[src/rtl/wb_pkg.sv]
// Shared encodings for the writeback mux pipeline: extension modes and select width.
package wb_pkg;

  localparam int SELW = 4;

  typedef enum logic [2:0] {
    EXT_WORD   = 3'd0,
    EXT_BYTE_S = 3'd1,
    EXT_BYTE_U = 3'd2,
    EXT_HALF_S = 3'd3,
    EXT_HALF_U = 3'd4
  } ext_mode_e;

endpackage

[src/rtl/wb_extend.sv]
// Lane extraction and sign/zero extension of the selected writeback value.
module wb_extend
  import wb_pkg::*;
#(
  parameter int WIDTH = 32
) (
  input  logic [WIDTH-1:0] val_i,
  input  logic [2:0]       mode_i,
  input  logic [1:0]       off_i,
  output logic [WIDTH-1:0] data_o,
  output logic             err_o
);

  logic [31:0] lo32;
  logic [7:0]  byte_v;
  logic [15:0] half_v;

  // Byte and half lanes always come from the low 32 bits.
  if (WIDTH >= 32) begin : g_wide
    assign lo32 = val_i[31:0];
  end else begin : g_narrow
    assign lo32 = {{(32-WIDTH){1'b0}}, val_i};
  end

  assign byte_v = lo32[{off_i, 3'b000} +: 8];
  assign half_v = lo32[{off_i[1], 4'b0000} +: 16];

  always_comb begin
    data_o = '0;
    err_o  = 1'b0;
    case (ext_mode_e'(mode_i))
      EXT_WORD:   data_o = val_i;
      EXT_BYTE_S: data_o = {{(WIDTH-8){byte_v[7]}}, byte_v};
      EXT_BYTE_U: data_o = {{(WIDTH-8){1'b0}}, byte_v};
      EXT_HALF_S: begin
        data_o = {{(WIDTH-16){half_v[15]}}, half_v};
        err_o  = off_i[0];
      end
      EXT_HALF_U: begin
        data_o = {{(WIDTH-16){1'b0}}, half_v};
        err_o  = off_i[0];
      end
      default:    err_o = 1'b1;
    endcase
  end

endmodule

[src/rtl/wb_mux_pipe.sv]
// Source select, lane extension and a one-entry valid/ready output register
// feeding the register-file write port, plus a saturating accept counter.
module wb_mux_pipe
  import wb_pkg::*;
#(
  parameter int          WIDTH     = 32,
  parameter int          NSRC      = 9,
  parameter int          CONST_IDX = 5,
  parameter int unsigned CONST_VAL = 227
) (
  input  logic                  clk,
  input  logic                  reset,
  input  logic [NSRC*WIDTH-1:0] src_data,
  input  logic [SELW-1:0]       sel,
  input  logic [2:0]            ext_mode,
  input  logic [1:0]            byte_off,
  input  logic                  in_valid,
  output logic                  in_ready,
  output logic                  out_valid,
  input  logic                  out_ready,
  output logic [WIDTH-1:0]      out_data,
  output logic                  out_err,
  output logic [15:0]           xfer_cnt
);

  logic [WIDTH-1:0] sel_val;
  logic [WIDTH-1:0] ext_data;
  logic             ext_err;
  logic             sel_err;
  logic             req_err;
  logic             accept;

  logic             valid_q, valid_d;
  logic [WIDTH-1:0] data_q, data_d;
  logic             err_q, err_d;
  logic [15:0]      cnt_q, cnt_d;

  always_comb begin
    sel_val = '0;
    for (int i = 0; i < NSRC; i++) begin
      if (int'(sel) == i) sel_val = src_data[i*WIDTH +: WIDTH];
    end
    if (int'(sel) == CONST_IDX) sel_val = WIDTH'(CONST_VAL);
  end

  assign sel_err = (int'(sel) >= NSRC);

  wb_extend #(.WIDTH(WIDTH)) u_extend (
    .val_i  (sel_val),
    .mode_i (ext_mode),
    .off_i  (byte_off),
    .data_o (ext_data),
    .err_o  (ext_err)
  );

  assign req_err  = sel_err | ext_err;
  assign in_ready = !valid_q || out_ready;
  assign accept   = in_valid && in_ready;

  always_comb begin
    valid_d = valid_q;
    data_d  = data_q;
    err_d   = err_q;
    cnt_d   = cnt_q;
    if (accept) begin
      valid_d = 1'b1;
      err_d   = req_err;
      data_d  = req_err ? '0 : ext_data;
      if (cnt_q != 16'hFFFF) cnt_d = cnt_q + 16'd1;
    end else if (out_ready) begin
      // Drain without refill: data is left in place, only valid drops.
      valid_d = 1'b0;
    end
  end

  always_ff @(posedge clk or negedge reset) begin
    if (!reset) begin
      valid_q <= 1'b0;
      data_q  <= '0;
      err_q   <= 1'b0;
      cnt_q   <= '0;
    end else begin
      valid_q <= valid_d;
      data_q  <= data_d;
      err_q   <= err_d;
      cnt_q   <= cnt_d;
    end
  end

  assign out_valid = valid_q;
  assign out_data  = data_q;
  assign out_err   = err_q;
  assign xfer_cnt  = cnt_q;

endmodule

[config.mk]
export PLATFORM = asap7
export DESIGN_NAME = wb_mux_pipe
export DESIGN_NICKNAME = d
export VERILOG_FILES = /design/src/rtl/wb_pkg.sv /design/src/rtl/wb_extend.sv /design/src/rtl/wb_mux_pipe.sv
export SDC_FILE = /design/constraint.sdc
export NUM_CORES = 1
export LEC_CHECK = 0
export ABC_AREA = 0
export BUFFER_PORTS_ARGS = -buffer_cell BUFx2_ASAP7_75t_R
export CORE_ASPECT_RATIO = 0.5
export CORE_MARGIN = 2.5
export CORE_UTILIZATION = 38
export CORNER = BC
export DETAILED_ROUTE_END_ITERATION = 12
export PLACE_DENSITY = 0.72
export SLEW_MARGIN = 20
export SYNTH_ARGS = -nofsm -noshare
export SYNTH_HDL_FRONTEND = slang
export SYNTH_HIERARCHICAL = 1
export SYNTH_MINIMUM_KEEP_SIZE = 0
export SYNTH_SLANG_ARGS = --single-unit
[constraint.sdc]
# times in ps, capacitances in fF
create_clock -name clk -period 550 [get_ports clk]
set_clock_uncertainty 10 [all_clocks]
set_input_delay 82.5 -clock clk [delete_from_list [all_inputs] [get_ports clk]]
set_output_delay 82.5 -clock clk [all_outputs]
set_load 5 [all_outputs]
[asap7_excerpts/config.mk]
# From asap7/config.mk (excerpt)
# A value set with ?= is a default, which the design's own settings replace.
export DONT_USE_CELLS          = *x1p*_ASAP7* *xp*_ASAP7*
export DONT_USE_CELLS          += SDF* ICG*
export PLACE_DENSITY ?= 0.60
export MIN_ROUTING_LAYER       ?= M2
export MIN_CLK_ROUTING_LAYER   ?= M4
export MAX_ROUTING_LAYER       ?= M7
[asap7_excerpts/tech.lef]
# From asap7/lef/asap7_tech_1x_201209.lef (excerpt)
LAYER M2
  TYPE ROUTING ;
  DIRECTION HORIZONTAL ;
  WIDTH 0.018 ;
  PITCH 0.045 0.036 ;
END M2
LAYER M3
  TYPE ROUTING ;
  DIRECTION VERTICAL ;
  PITCH 0.036 ;
  WIDTH 0.018 ;
END M3
LAYER M4
  TYPE ROUTING ;
  DIRECTION HORIZONTAL ;
  PITCH 0.048 ;
  WIDTH 0.024 ;
END M4
LAYER M5
  TYPE ROUTING ;
  DIRECTION VERTICAL ;
  PITCH 0.048 ;
  WIDTH 0.024 ;
END M5
LAYER M6
  TYPE ROUTING ;
  DIRECTION HORIZONTAL ;
  PITCH 0.064 ;
  WIDTH 0.032 ;
END M6
LAYER M7
  TYPE ROUTING ;
  DIRECTION VERTICAL ;
  PITCH 0.064 ;
  WIDTH 0.032 ;
  TYPE ROUTING ;
  DIRECTION VERTICAL ;
END M7
# From asap7/lef/asap7sc7p5t_28_R_1x_220121a.lef (excerpt)
SITE asap7sc7p5t
  CLASS CORE ;
  SIZE 0.054 BY 0.270 ;
END asap7sc7p5t
[asap7_excerpts/setRC.tcl]
# From asap7/setRC.tcl (excerpt)
# kohm/um and fF/um, for estimates until the routed wires are extracted.
set_layer_rc -layer M2 -resistance 4.62311E-02 -capacitance 1.84542E-01
set_layer_rc -layer M3 -resistance 3.63251E-02 -capacitance 1.53955E-01
set_layer_rc -layer M4 -resistance 2.03083E-02 -capacitance 1.89434E-01
set_layer_rc -layer M5 -resistance 1.93005E-02 -capacitance 1.71593E-01
set_layer_rc -layer M6 -resistance 1.18619E-02 -capacitance 1.76146E-01
set_layer_rc -layer M7 -resistance 1.25311E-02 -capacitance 1.47030E-01
set_wire_rc -signal -resistance 3.23151E-02 -capacitance 1.73323E-01
set_wire_rc -clock -resistance 5.13971E-02 -capacitance 1.44549E-01
[asap7_excerpts/cells.lib]
/* An excerpt, not the whole library; the values are those that the flow read. Cells: for some kinds
   of gate, the type with the most total area after synthesis of the first run. Some cells of the
   worst setup path after layout of the first run are included. Delay tables are given for some arcs
   of that path. Where several tables fit an arc's edges, the slowest sets its delay; tables that
   set no delay on this path are left out. Units and nominal conditions, the same in each file, are
   given once. Other cells, attributes and tables are omitted. */
/* asap7/lib/NLDM/asap7sc7p5t_AO_RVT_FF_nldm_211120.lib.gz */
library (asap7sc7p5t_AO_RVT_FF_nldm_211120) {
  delay_model : table_lookup;
  capacitive_load_unit (1,ff);
  leakage_power_unit : "1pW";
  time_unit : "1ps";
  voltage_unit : "1V";
  input_threshold_pct_fall : 50;
  input_threshold_pct_rise : 50;
  nom_temperature : 0;
  nom_voltage : 0.77;
  output_threshold_pct_fall : 50;
  output_threshold_pct_rise : 50;
  slew_lower_threshold_pct_fall : 10;
  slew_lower_threshold_pct_rise : 10;
  slew_upper_threshold_pct_fall : 90;
  slew_upper_threshold_pct_rise : 90;
  operating_conditions (PVT_0P77V_0C) {
    process : 1;
    temperature : 0;
    voltage : 0.77;
  }
  lu_table_template (delay_template_7x7_x1) {
    variable_1 : input_net_transition;
    variable_2 : total_output_net_capacitance;
  }
  cell (AO222x2_ASAP7_75t_R) {
    area : 0.17496;
    leakage_power () {
      value : 140.366;
    }
    pin (Y) {
      direction : output;
      function : "(A1 * A2) + (B1 * B2) + (C1 * C2)";
    }
    pin (A1) {
      direction : input;
      capacitance : 0.612009;
    }
    pin (A2) {
      direction : input;
      capacitance : 0.577875;
    }
    pin (B1) {
      direction : input;
      capacitance : 0.608173;
    }
    pin (B2) {
      direction : input;
      capacitance : 0.561761;
    }
    pin (C1) {
      direction : input;
      capacitance : 0.652363;
    }
    pin (C2) {
      direction : input;
      capacitance : 0.609353;
    }
  }
  cell (AO22x1_ASAP7_75t_R) {
    area : 0.13122;
    pin (Y) {
      direction : output;
      function : "(A1 * A2) + (B1 * B2)";
      timing () {
        related_pin : "B2";
        timing_sense : positive_unate;
        timing_type : combinational;
        when : "(!A1 * A2 * B1)";
        cell_fall (delay_template_7x7_x1) {
          index_1 ("5, 10, 20, 40, 80, 160, 320");
          index_2 ("0.72, 1.44, 2.88, 5.76, 11.52, 23.04, 46.08");
          values ( \
            "17.1951, 19.5608, 23.5305, 30.638, 44.1526, 70.8264, 124.064", \
            "18.5216, 20.8743, 24.8632, 31.9688, 45.4801, 72.1594, 125.401", \
            "21.5681, 23.885, 27.8604, 34.9775, 48.4837, 75.165, 128.404", \
            "26.3802, 28.7921, 32.8667, 40.063, 53.5545, 80.1212, 133.43", \
            "33.0654, 35.5845, 39.7483, 47.0205, 60.6437, 87.3766, 140.602", \
            "42.4837, 45.2581, 49.6322, 56.9862, 70.6097, 97.4319, 150.876", \
            "56.1954, 59.3576, 64.1689, 71.8814, 85.7208, 112.404, 165.674" \
          );
        }
      }
    }
    pin (A1) {
      direction : input;
      capacitance : 0.415121;
    }
    pin (A2) {
      direction : input;
      capacitance : 0.451093;
    }
    pin (B1) {
      direction : input;
      capacitance : 0.439486;
    }
    pin (B2) {
      direction : input;
      capacitance : 0.466129;
    }
  }
}
/* asap7/lib/NLDM/asap7sc7p5t_SIMPLE_RVT_FF_nldm_211120.lib.gz */
library (asap7sc7p5t_SIMPLE_RVT_FF_nldm_250407) {
  lu_table_template (delay_template_7x7) {
    variable_1 : input_net_transition;
    variable_2 : total_output_net_capacitance;
  }
  cell (AND3x1_ASAP7_75t_R) {
    area : 0.08748;
    pin (Y) {
      direction : output;
      function : "(A * B * C)";
      timing () {
        related_pin : "B";
        timing_sense : positive_unate;
        timing_type : combinational;
        cell_fall (delay_template_7x7) {
          index_1 ("5, 10, 20, 40, 80, 160, 320");
          index_2 ("0.72, 1.44, 2.88, 5.76, 11.52, 23.04, 46.08");
          values ( \
            "10.8454, 12.7687, 16.2732, 23.0114, 36.3537, 62.9726, 116.187", \
            "12.4947, 14.4225, 17.9346, 24.6822, 38.0235, 64.6579, 117.846", \
            "15.1641, 17.1399, 20.6945, 27.4595, 40.8074, 67.4398, 120.656", \
            "18.8253, 20.8739, 24.4796, 31.3095, 44.6898, 71.3303, 124.556", \
            "23.7961, 25.9827, 29.6995, 36.5348, 49.9516, 76.6441, 129.84", \
            "30.5051, 32.9509, 36.8865, 43.797, 57.201, 83.882, 137.18", \
            "39.6131, 42.4419, 46.8065, 54.0405, 67.4472, 94.164, 147.423" \
          );
        }
      }
    }
    pin (A) {
      direction : input;
      capacitance : 0.653322;
    }
    pin (B) {
      direction : input;
      capacitance : 0.612447;
    }
    pin (C) {
      direction : input;
      capacitance : 0.645417;
    }
  }
  cell (OR3x1_ASAP7_75t_R) {
    area : 0.08748;
    cell_leakage_power : 72.8067;
    leakage_power () {
      value : 72.8067;
    }
    pin (Y) {
      direction : output;
      function : "(A) + (B) + (C)";
    }
    pin (A) {
      direction : input;
      capacitance : 0.653695;
    }
    pin (B) {
      direction : input;
      capacitance : 0.613187;
    }
    pin (C) {
      direction : input;
      capacitance : 0.646268;
    }
  }
}
/* asap7/lib/NLDM/asap7sc7p5t_SEQ_RVT_FF_nldm_220123.lib */
library (asap7sc7p5t_SEQ_RVT_FF_nldm_220123) {
  cell (DFFASRHQNx1_ASAP7_75t_R) {
    area : 0.37908;
    leakage_power () {
      value : 190.671;
    }
    pin (QN) {
      direction : output;
      function : "IQN";
    }
    pin (CLK) {
      direction : input;
      capacitance : 0.503152;
    }
    pin (D) {
      direction : input;
      capacitance : 0.623429;
    }
    pin (RESETN) {
      direction : input;
      capacitance : 0.802909;
    }
    pin (SETN) {
      direction : input;
      capacitance : 1.16446;
    }
    ff (IQN,IQNN) {
      clear : "!SETN";
      clocked_on : "CLK";
      next_state : "!D";
      preset : "!RESETN";
    }
  }
}
# Yosys cells after proc, flatten, opt, wreduce, memory -nomap -nowiden
# Cells that the tools add are included.
# Widths: inputs -> output; s select.
# word_totals
ram_bits,0
mem_bits_ro,0
output_inout_bits,51
register_bits,50
wordCells,45
memories,0
inputBits,301
latch_bits,0
# classes
n_reduce_logical,9
add_sub_neg,1
eq_ne,13
div,0
mul,0
mux,14
n_bitwise,1
shifts,2
n_lt_le_gt_ge,1
# ops
cell,n
$mux 32,10
$pmux 32 s5,1
$shiftx 32x6->16,1
$shiftx 32x6->8,1
$eq 4x4->1 const B,5
$add 16x1->16 const B,1
$ne 16x16->1 const B,1
$eq 4x3->1 const B,2
$eq 3x2->1 const B,2
$eq 4x2->1 const B,1
$ge 4x4->1 const B,1
$logic_not 4->1,1
$eq 3x1->1 const B,1
$eq 3x3->1 const B,1
$logic_not 3->1,1
$reduce_or 3->1,1
$mux 1,2
$pmux 1 s2,1
$reduce_and 2->1,1
$reduce_bool 2->1,1
$reduce_or 2->1,1
$logic_and 1x1->1,1
$logic_not 1->1,1
$logic_or 1x1->1,1
$or 1x1->1,1

# Logic depth before layout (Yosys ltp)
# Gate-level depths: netlist of the first run.
# depth
word_depth,13
mapped_depth,14
mapped_depth_nobuf,10

# Hierarchy
# Netlist of the first run, hierarchy kept.
# modules_own_cells
module,instances,cells_per_inst,area_each_um2,seq_area_each_um2
wb_mux_pipe,1,411,56.235,18.954
wb_extend,1,111,12.291,0.000

# Worst setup path after synthesis of the first run
# No wires, ideal clock.
# synth_timing
path_kind,input port to flip-flop
start,input sel[3]
end,"register data_q[27], in the netlist out_data[27]"
stages,14
setup_time_ps,5.7
path_slack_ps,170.7
t_arrival_ps,363.6
path_buffers,4
t_required_ps,534.3
path_cell_list,BUFx3 > NOR2x1 > AND3x1 > BUFx2 > BUFx2 > AO222x2 > OR3x1 > AO21x1 > AND2x4 > AOI21x1 > AOI211x1 > BUFx6f > AO221x2 > AO22x1
# synth_between
elab_chain_len,13
word_cells_on_any_way,24
classes_between,order compare (1); eq/ne (8); shift (2); mux (11); bitwise (1); reduce/logical (1)
# synth_rtl
item,line_no,rtl
start: declaration,wb_mux_pipe.sv:14,"input logic [SELW-1:0] sel,"
$logic_not 4->1,wb_mux_pipe.sv:41,if (int'(sel) == i) sel_val = src_data[i*WIDTH +: WIDTH];
$mux 32 (8 in a row),wb_mux_pipe.sv:41,
$mux 32 (*),wb_mux_pipe.sv:43,if (int'(sel) == CONST_IDX) sel_val = WIDTH'(CONST_VAL);
net sel_val[31],wb_mux_pipe.sv:26,logic [WIDTH-1:0] sel_val;
$shiftx 32x6->16 or $shiftx 32x6->8 (tied branches),"wb_extend.sv:26, wb_extend.sv:25",
$pmux 32 s5 (*),wb_extend.sv:31,case (ext_mode_e'(mode_i))
net ext_data[27],wb_mux_pipe.sv:27,logic [WIDTH-1:0] ext_data;
$mux 32 (*),wb_mux_pipe.sv:68,data_d = req_err ? '0 : ext_data;
end signal: assignment,wb_mux_pipe.sv:84,data_q <= data_d;
end: declaration,wb_mux_pipe.sv:34,"logic [WIDTH-1:0] data_q, data_d;"
# The timed path passes the listed nets; every way through them passes the cells marked *.
# A chain may end at the register's enable or synchronous reset.

# Final worst setup path of the first run
# layout_timing
start,input sel[1]
end,"register data_q[28], in the netlist out_data[28]"
# Same word-level chain as after synthesis.

# Use of the excerpt's cells after synthesis of the first run
# synth_cells_by_type
lib_cell,n,total_area_um2
DFFASRHQNx1,50,18.954
AO222x2,43,7.523
AO22x1,56,7.348
OR3x1,40,3.499
AND3x1,9,0.787
other types (33),324,30.414
all cells,522,68.526

# Cell delays on the worst setup path of the routed design of the first run
# Extracted parasitics: loads include the wires, and delays are computed at the effective capacitance, not at the whole load.
# layout_path_start
path_kind,input port to flip-flop
input_arrival_ps,82.5
# layout_path_arcs
lib_cell,pins,edge_in_out,input_wire_delay_ps,input_slew_ps,fanout,load_fF,arc_delay_ps
BUFx2,A -> Y,rise -> rise,0.1,0.3,13,9.88,22.1
INVx1,A -> Y,rise -> fall,2.6,35.3,6,7.02,28.6
AND3x1,B -> Y,fall -> fall,0.3,41.6,20,16.36,54.0
BUFx3,A -> Y,fall -> fall,1.3,89.4,13,8.92,36.1
AO22x1,A2 -> Y,fall -> fall,1.6,21.8,1,0.71,21.3
OR3x1,B -> Y,fall -> fall,0.1,8.3,1,1.41,22.3
AO21x1,B -> Y,fall -> fall,0.2,12.1,4,3.50,23.7
NAND2x1,A -> Y,fall -> rise,0.6,22.3,1,0.56,12.2
OA211x2,B -> Y,rise -> rise,0.0,12.3,2,2.52,23.6
AOI211x1,B -> Y,rise -> fall,0.2,14.0,1,0.83,9.3
BUFx3,A -> Y,fall -> fall,0.1,23.6,24,16.90,29.0
AO221x2,C -> Y,fall -> fall,4.9,37.1,1,0.56,30.9
AO22x1,B2 -> Y,fall -> fall,0.0,9.2,1,0.80,18.5
# layout_capture
t_arrival_ps,426.2
t_required_ps,578.5
path_slack_ps,152.3

==> results of run 1 <==
-- state kept, by name, summed over array words and instances (netlist names) --
name / flops
out_data: 32
xfer_cnt: 16
out_err: 1
out_valid: 1
-- worst min path at each step --
stage                             start                  endpoint  slack, ps
2_1_floorplan  xfer_cnt[15]$_DFFE_PN0P_  xfer_cnt[15]$_DFFE_PN0P_         28
3_3_place_gp   xfer_cnt[15]$_DFFE_PN0P_  xfer_cnt[15]$_DFFE_PN0P_         29
3_5_place_dp   xfer_cnt[15]$_DFFE_PN0P_  xfer_cnt[15]$_DFFE_PN0P_         29
4_1_cts        xfer_cnt[15]$_DFFE_PN0P_  xfer_cnt[15]$_DFFE_PN0P_         30
5_1_grt        xfer_cnt[15]$_DFFE_PN0P_  xfer_cnt[15]$_DFFE_PN0P_         32
6_report       xfer_cnt[15]$_DFFE_PN0P_  xfer_cnt[15]$_DFFE_PN0P_         30
-- power breakdown --
| group | leakage [uW] | total, uW | internal (uW) | switching, uW |
|---|---|---|---|---|
| logic | 0.0481 | 220 | 108 | 112 |
| registers | 0.00534 | 132 | 116 | 16.3 |
| clock network | 0.000690 | 82.6 | 35.8 | 46.7 |
| total | 0.0541 | 435 | 260 | 175 |
-- per-layer routing --
layer | GRT usage | up-vias
M1 | - | 2676
M2 | 0.186 | 3924
M3 | 0.157 | 822
M4 | 0.0677 | 291
M5 | 0.112 | 8
M6 | 0 | 6
M7 | 0 | -
-- metrics by stage --
step	instance area (um^2)	cells	power, uW
after floorplan	70.7	571	277
after global routing	93.7	926	447
after global placement	92.8	919	352
final	93.7	926	435
after detailed placement	92.8	919	355
after CTS	93.7	926	434
-- Yosys cell counts, types with 3 or more instances --
cell and number:
INVx1 64, AO22x1 56, AO21x1 50, DFFASRHQNx1 50, AO222x2 43, OR3x1 40, BUFx2 38, AND2x2 30
AO32x1 25, AO221x2 24, AOI21x1 14, AND3x1 9, BUFx3 9, AO221x1 8, NOR2x1 6, OR4x1 6
XNOR2x1 6, XNOR2x2 6, NAND2x1 5, OR2x2 4, AND4x1 3, OAI21x1 3, OR4x2 3
-- area by class of cell --
type,count,share of cell area
repair buffers,330,0.258
well taps,68,0.0212
inverters,65,0.0305
flip-flops and latches,50,0.202
clock inverters,1,0.00109
multi-input cells,356,0.455
clock buffers,6,0.00794
tie cells,50,0.0233
-- cell families after synthesis --
group	after synthesis	share of synthesized area
AOI/OAI and AO/OA	228	0.435
xor gates and xnor gates	13	0.0317
adders and majority gates	1	0.00191
buffers and inverters	115	0.100
DFF	50	0.277
other	1	0.000638
and+or+nand+nor	114	0.153
==> run summary, run 1 <==
status: complete, no violations
Hold Crit Class: register to register
layout cell share with drive strength beyond 1: 0.534
port bufs: 319
Post-Place Worst Slack: 113 ps
Final WS setup: 152 ps
routed via count: 7,727
Fin Hold WS: 29.9 ps
Ports: 352
initial drt markers: 232
# DRC: 0
post-cts hold buffer count: 0
post-CTS setup repair buffer count: 0
FF-to-FF End: out_data[28]$_DFFE_PN0P_
post-layout util: 0.540
Syn Inst Count: 522
hold path depth: 1
FF-to-FF setup slack: 271 ps
first-pass GRT wire length: 4400 um
M2 Wirelength: 911 um
CP startpoint: sel[1]
clock latency on the worst-skew pair: 44 ps
Worst Reg-to-Reg Cells: 5
synthesized flop and latch total: 50
final worst-path cycle share: 0.723
first-pass iteration count of the detailed router: 4
Setup crit end kind: register
drt total wl: 3190 um
leak pwr: 0.0541 uW
storage element area: 19.0 um^2
kind of critical path: input pin to register
H-tree Lvls: 2
most common cell after layout, fill and taps aside: BUFx2
Yosys top cell by area: DFFASRHQNx1
root buf cell: BUFx4
crit-path max cell delay: 54 ps
core area: 174 um^2
M4 wire len: 533 um
DIE AREA: 348 um^2
Crit path arrival time: 426 ps
worst slew pin tran: 212 ps
GRT Residual Overflow: 0
async set or reset register ratio after synthesis: 1.00
drt wl/cell: 3.44 um
CP bufs+invs: 4
worst vdd ir: 0.00212 V
CTS buffer count: 5
highest metal used: M7
Worst path depth: 13
PwrDens: 4640 mW/mm^2
final setup vio count: 0
gr usage total: 0.103
Slew Limit Fails: 0
CTS Sinks: 50
Final #Nets: 1,159
CTS tree: done
# fillers: 967
Detailed Place HPWL: 2690 um
CP top delay family: compound AO/OA/AOI/OAI gates
total number of yosys warnings: 33
Max stage delay cell, worst path: AND3x1
total negative setup slack: 0 ps
area of the multi-input gates: 42.6 um^2
clk slew on worst S/H paths: 22 ps
synth unique cells: 38
Hold Fails Final Rpt: 0
RSZ-0062 raised after global routing: no
GP Congestion: 0.673
vias in the first global route: 7,044
CP endpoint: out_data[28]$_DFFE_PN0P_
area of the mapped netlist: 68.5 um^2
fmax: 2.51 GHz
Seq/Total Area, Yosys: 0.277
Tmin final: 398 ps
Die Wd: 24.0 um
Slew Limit Headroom: 0.338
Antenna Nets Post-Route: 0
CP max FO: 24
FF-to-FF Start: out_valid$_DFFE_PN0P_
die height: 14.5 um
Initial Util: 0.395
Critical Path RT: 578 ps
largest net degree at the start of global routing: 51
top cell type's share of synthesized area: 0.277
post-CTS sizing: 0
P&R area growth vs syn: 36.7%
synth top area cells: DFFASRHQNx1 (28%), AO222x2 (11%), AO22x1 (11%)
crit start category: input pin
Synth Area per Inst: 0.131 um^2
most frequent cells in the layout: BUFx2 (319), INVx1 (64), AO22x1 (56)
via/cell ratio: 8.34
diode count: 0
Clock Path Buffers: 2
crit-path cells: BUFx2 -> INVx1 -> AND3x1 -> BUFx3 -> AO22x1 -> OR3x1 -> AO21x1 -> NAND2x1 -> OA211x2 -> AOI211x1 -> BUFx3 -> AO221x2 -> AO22x1
max_cap viols: 0
DR WL M3: 1160 um
Rows: 34
dominant synthesized flop cell: DFFASRHQNx1
No activity file was read; power rests on OpenSTA's default activity.
==> run 2, diff against run 1 <==
- clock period: 550 -> 405 ps (I/O delays scaled with it)
==> run 2 against run 1 <==
Wire length about the same; worst hold slack lost 10 ps; setup slack got worse by 92 ps; clock power is 19% higher; global-route usage grew 0.12 points; critical path type unchanged; largest cell class unchanged; largest power group unchanged.
==> run summary, run 2 (synthesis results as in run 1) <==
status: complete, no violations (unchanged)
post-cts hold buffer count: 0 (unchanged)
# DRC: 0 (unchanged)
gr usage total: 0.104 (was 0.103)
root buf cell: BUFx4 (unchanged)
crit start category: input pin (unchanged)
most frequent cells in the layout: BUFx2 (320), INVx1 (64), AO22x1 (56) (was BUFx2 (319), INVx1 (64), AO22x1 (56))
Slew Limit Fails: 0 (unchanged)
Final WS setup: 60.0 ps (was 152 ps)
final setup vio count: 0 (unchanged)
most common cell after layout, fill and taps aside: BUFx2 (unchanged)
H-tree Lvls: 2 (unchanged)
Ports: 352 (unchanged)
PwrDens: 6130 mW/mm^2 (was 4640 mW/mm^2)
worst vdd ir: 0.00338 V (was 0.00212 V)
Clock Path Buffers: 2 (unchanged)
max reg flops: 32 (unchanged)
CTS buffer count: 5 (unchanged)
core area: 174 um^2 (unchanged)
drt total wl: 3190 um (about the same)
Crit path arrival time: 373 ps (was 426 ps)
worst slew pin tran: 208 ps (was 212 ps)
final worst-path cycle share: 0.852
P&R area growth vs syn: 37.4% (was 36.7%)
initial drt markers: 300 (was 232)
fmax: 2.90 GHz
Slew Limit Headroom: 0.349 (was 0.338)
Antenna Nets Post-Route: 0 (unchanged)
total negative setup slack: 0 ps (unchanged)
GP Congestion: 0.682 (was 0.673)
Hold Crit Class: input pin to register (was register to register)
Critical Path RT: 433 ps (was 578 ps)
Tmin final: 345 ps
Setup crit end kind: register (unchanged)
Post-Place Worst Slack: 24.9 ps (was 113 ps)
GRT Residual Overflow: 0 (unchanged)
vias in the first global route: 7,105 (was 7,044)
Final #Nets: 1,165 (was 1,159)
clk slew on worst S/H paths: 21 ps (was 22 ps)
post-CTS sizing: 0 (unchanged)
RSZ-0062 raised after global routing: no (unchanged)
clock latency on the worst-skew pair: 44 ps (about the same)
leak pwr: 0.0546 uW (was 0.0541 uW)
CP max FO: 24 (unchanged)
Detailed Place HPWL: 2730 um (was 2690 um)
Rows: 34 (unchanged)
kind of critical path: input pin to register (unchanged)
via/cell ratio: 8.26 (was 8.34)
CTS tree: done (unchanged)
drt wl/cell: 3.42 um (was 3.44 um)
Die Wd: 24.0 um (unchanged)
Initial Util: 0.395 (unchanged)
routed via count: 7,711 (was 7,727)
die height: 14.5 um (unchanged)
diode count: 0 (unchanged)
largest net degree at the start of global routing: 51 (unchanged)
# fillers: 1,012 (was 967)
first-pass GRT wire length: 4460 um (was 4400 um)
port bufs: 319 (unchanged)
CTS Sinks: 50 (unchanged)
post-CTS setup repair buffer count: 0 (unchanged)
layout cell share with drive strength beyond 1: 0.538 (was 0.534)
max_cap viols: 0 (unchanged)
Hold Fails Final Rpt: 0 (unchanged)
DIE AREA: 348 um^2 (unchanged)
first-pass iteration count of the detailed router: 5 (was 4)
-- run 2: changes by cell type in the layout (fill, tap and decap cells not counted), sizes merged --
cell	change
BUF	+6
INV	+1
-- run 2: through the flow --
step,cell area [um^2],util,hold WS [ps],total power (uW),cells
after detailed placement,93.4,0.538,29.6,482,925
after global placement,93.4,0.538,28.9,479,925
final,94.2,0.543,19.5,578,933
after CTS,94.2,0.543,18.7,577,933
after floorplan,70.7,-,27.8,376,571
after global routing,94.2,0.543,17.8,598,933
-- run 2: path summary, 6_finish.rpt --
kind | from | endpoint | slack, ps | cells past startpoint
worst max-delay path | sel[2] | out_data[18]$_DFFE_PN0P_ | 60 | 12
worst min-delay path | in_valid | out_valid$_DFFE_PN0P_ | 19 | 3
worst max register to register | xfer_cnt[1]$_DFFE_PN0P_ | xfer_cnt[5]$_DFFE_PN0P_ | 157 | 5
worst min register to register | xfer_cnt[15]$_DFFE_PN0P_ | xfer_cnt[15]$_DFFE_PN0P_ | 30 | 1
max in group asynchronous | reset | out_data[23]$_DFFE_PN0P_ | 312 | 1
min in group asynchronous | reset | xfer_cnt[8]$_DFFE_PN0P_ | 32 | 1
-- run 2: cell type report --
| cell class | instances | area, um^2 | share of cell area |
|---|---|---|---|
| inverter | 65 | 2.86 | 0.0303 |
| clock buffer | 6 | 0.583 | 0.00619 |
| timing repair buffer | 336 | 24.8 | 0.263 |
| tap | 68 | 1.98 | 0.0211 |
| tie | 50 | 2.19 | 0.0232 |
| clock inverter | 2 | 0.160 | 0.00170 |
| sequential | 50 | 19.0 | 0.201 |
| multi-input combinational | 356 | 42.6 | 0.453 |
-- run 2: power breakdown --
part	switching, uW	internal (uW)	leakage, uW
Clock	62.6	36.0	0.000538
Sequential	21.8	157	0.00534
Combinational	152	148	0.0487
Total	237	341	0.0546
-- run 2: routing by layer --
metal,up-vias,track usage,wire length [um]
M1,2691,-,-
M4,274,0.0669,535
M2,3928,0.189,918
M3,814,0.159,1140
M7,-,0,0
M5,4,0.114,588
M6,0,0.000510,1
-- run 2: critical path, stage by stage --
cell	delay, ps
BUFx2	21
NOR2x1	22
AND3x1	33
BUFx3	31
AO222x2	37
OR3x1	21
AO21x1	24
AOI21x1	16
AOI211x1	16
BUFx3	29
AO221x2	32
AO22x1	18
==> run 3, diff against run 2 <==
- CORE_UTILIZATION: 38 -> 25
- PLACE_DENSITY: 0.72 -> default
==> run 3 against run 2 <==
Fmax down 0.61%; power rose by 7.8%; largest cell class unchanged; sequential power is essentially flat.
==> run summary, run 3 (synthesis results as in run 1) <==
status: complete, no violations (unchanged)
Sw Pwr: 242 uW (was 237 uW)
final worst-path cycle share: 0.857 (was 0.852)
Final #Nets: 1,166 (was 1,165)
GP Congestion: 0.634 (was 0.682)
first-pass GRT wire length: 4840 um (was 4460 um)
FF-to-FF Start: xfer_cnt[1]$_DFFE_PN0P_ (unchanged)
Placed Instance Area: 93.9 um^2 (was 93.4 um^2)
Final WS setup: 57.9 ps (was 60.0 ps)
FF-to-FF setup slack: 158 ps (was 157 ps)
Hold Fails Final Rpt: 0 (unchanged)
max reg flops: 32 (unchanged)
Critical Path RT: 428 ps (was 433 ps)
switch share: 0.389 (was 0.410)
clock latency on the worst-skew pair: 38 ps (was 44 ps)
CP max FO: 24 (unchanged)
Tmin final: 347 ps (was 345 ps)
post-CTS sizing: 0 (unchanged)
most frequent cells in the layout: BUFx2 (319), INVx1 (64), AO22x1 (56) (was BUFx2 (320), INVx1 (64), AO22x1 (56))
post-CTS setup repair buffer count: 0 (unchanged)
initial drt markers: 271 (was 300)
first-pass iteration count of the detailed router: 4 (was 5)
vias in the first global route: 7,199 (was 7,105)
GRT Residual Overflow: 0 (unchanged)
most common cell after layout, fill and taps aside: BUFx2 (unchanged)
crit-path max cell delay: 40 ps (was 37 ps)
# fillers: 1,316 (was 1,012)
root buf cell: BUFx8 (was BUFx4)
via/cell ratio: 8.18 (was 8.26)
largest net degree at the start of global routing: 51 (unchanged)
Initial Util: 0.259 (was 0.395)
Worst Reg-to-Reg Cells: 5 (unchanged)
worst vdd ir: 0.00375 V (was 0.00338 V)
FF-to-FF End: xfer_cnt[5]$_DFFE_PN0P_ (unchanged)
P_int: 381 uW (was 341 uW)
H-tree Lvls: 2 (unchanged)
leak pwr: 0.0551 uW (was 0.0546 uW)
diode count: 0 (unchanged)
Antenna Nets Post-Route: 0 (unchanged)
crit-path cells: BUFx2 -> INVx1 -> AND3x1 -> AO32x1 -> OR3x1 -> AO21x1 -> AND2x4 -> AOI21x1 -> AOI211x1 -> BUFx3 -> AO221x2 -> AO22x1 (was BUFx2 -> NOR2x1 -> AND3x1 -> BUFx3 -> AO222x2 -> OR3x1 -> AO21x1 -> AOI21x1 -> AOI211x1 -> BUFx3 -> AO221x2 -> AO22x1)
# DRC: 0 (unchanged)
core area: 265 um^2 (was 174 um^2)
P&R area growth vs syn: 38.8% (was 37.4%)
sequential group share of total power: 0.288 (was 0.310)
Rows: 42 (was 34)
Post-Place Worst Slack: 25.3 ps (was 24.9 ps)
kind of critical path: input pin to register (unchanged)
post-cts hold buffer count: 0 (unchanged)
post-route cell area: 95.1 um^2 (was 94.2 um^2)
RSZ-0062 raised after global routing: no (unchanged)
PwrDens: 6550 mW/mm^2 (was 6130 mW/mm^2)
die height: 16.7 um (was 14.5 um)
Die Wd: 28.4 um (was 24.0 um)
Setup crit end kind: register (unchanged)
gr usage total: 0.0861 (was 0.104)
max_cap viols: 0 (unchanged)
drt wl/cell: 3.76 um (was 3.42 um)
drt total wl: 3570 um (was 3190 um)
layout cell share with drive strength beyond 1: 0.538 (unchanged)
total negative setup slack: 0 ps (unchanged)
Clock Path Buffers: 2 (unchanged)
Ports: 352 (unchanged)
fmax: 2.88 GHz (was 2.90 GHz)
CTS buffer count: 5 (unchanged)
crit start category: input pin (unchanged)
Detailed Place HPWL: 3090 um (was 2730 um)
CP endpoint: out_data[14]$_DFFE_PN0P_ (was out_data[18]$_DFFE_PN0P_)
Final Power: 623 uW (was 578 uW)
Slew Limit Headroom: 0.444 (was 0.349)
CTS Sinks: 50 (unchanged)
routed via count: 7,760 (was 7,711)
Slew Limit Fails: 0 (unchanged)
CP startpoint: sel[3] (was sel[2])
final setup vio count: 0 (unchanged)
logic gate share of total power: 0.488 (was 0.520)
CTS tree: done (unchanged)
port bufs: 319 (unchanged)
Crit path arrival time: 370 ps (was 373 ps)
Clock Power Share: 0.224 (was 0.171)
clk slew on worst S/H paths: 15 ps (was 21 ps)
DIE AREA: 475 um^2 (was 348 um^2)
Hold Crit Class: input pin to register (unchanged)
worst slew pin tran: 178 ps (was 208 ps)
Max stage delay cell, worst path: AND3x1 (was AO222x2)
## run 3: cell type report
cell class | instances | area [um^2] | area share
inverters | 65 | 2.86 | 0.0300
tie cells | 50 | 2.19 | 0.0230
flip-flops and latches | 50 | 19.0 | 0.199
repair buffers | 337 | 24.8 | 0.261
clock buffers | 6 | 1.11 | 0.0116
well taps | 84 | 2.45 | 0.0257
clock inverters | 1 | 0.102 | 0.00107
multi-input cells | 356 | 42.6 | 0.448
## run 3: how the worst min path moves through the flow
stage / slack [ps] / endpoint / from / cells past startpoint
2_1_floorplan: 28 / xfer_cnt[15]$_DFFE_PN0P_ / xfer_cnt[15]$_DFFE_PN0P_ / 1
5_1_grt: 26 / out_valid$_DFFE_PN0P_ / in_valid / 3
6_report: 26 / out_valid$_DFFE_PN0P_ / in_valid / 3
3_3_place_gp: 29 / xfer_cnt[15]$_DFFE_PN0P_ / xfer_cnt[15]$_DFFE_PN0P_ / 1
4_1_cts: 25 / out_valid$_DFFE_PN0P_ / in_valid / 3
3_5_place_dp: 30 / out_err$_DFFE_PN0P_ / out_err$_DFFE_PN0P_ / 1
## run 3: metal layers
| metal | routed length, um | vias up | track usage |
|---|---|---|---|
| M7 | 0 | - | 0 |
| M6 | 0 | 0 | 0 |
| M5 | 612 | 4 | 0.0868 |
| M4 | 522 | 314 | 0.0524 |
| M3 | 1400 | 759 | 0.144 |
| M2 | 1030 | 3993 | 0.150 |
| M1 | - | 2690 | - |
## run 3: metrics by stage
stage / utilization / hold WS, ps / instances
floorplan: - / 27.8 / 571
global placement: 0.355 / 29.2 / 942
detailed placement: 0.355 / 30.3 / 942
CTS: 0.360 / 24.7 / 949
global route: 0.360 / 25.6 / 949
finish: 0.360 / 26.4 / 949
## run 3: worst max-delay path: cells and delay by family
kind | cells | cell delay (ps)
AOI/OAI and AO/OA | 6 | 142
buffers and inverters | 3 | 70
and+or+nand+nor | 3 | 83
## run 3: power by group through the flow
stage | registers [uW] | logic (uW) | clock network (uW)
4_1_cts | 180 | 304 | 141
6_report | 180 | 304 | 139
3_5_place_dp | 183 | 303 | 0
3_3_place_gp | 182 | 302 | 0
2_1_floorplan | 180 | 196 | 0
5_1_grt | 182 | 315 | 146
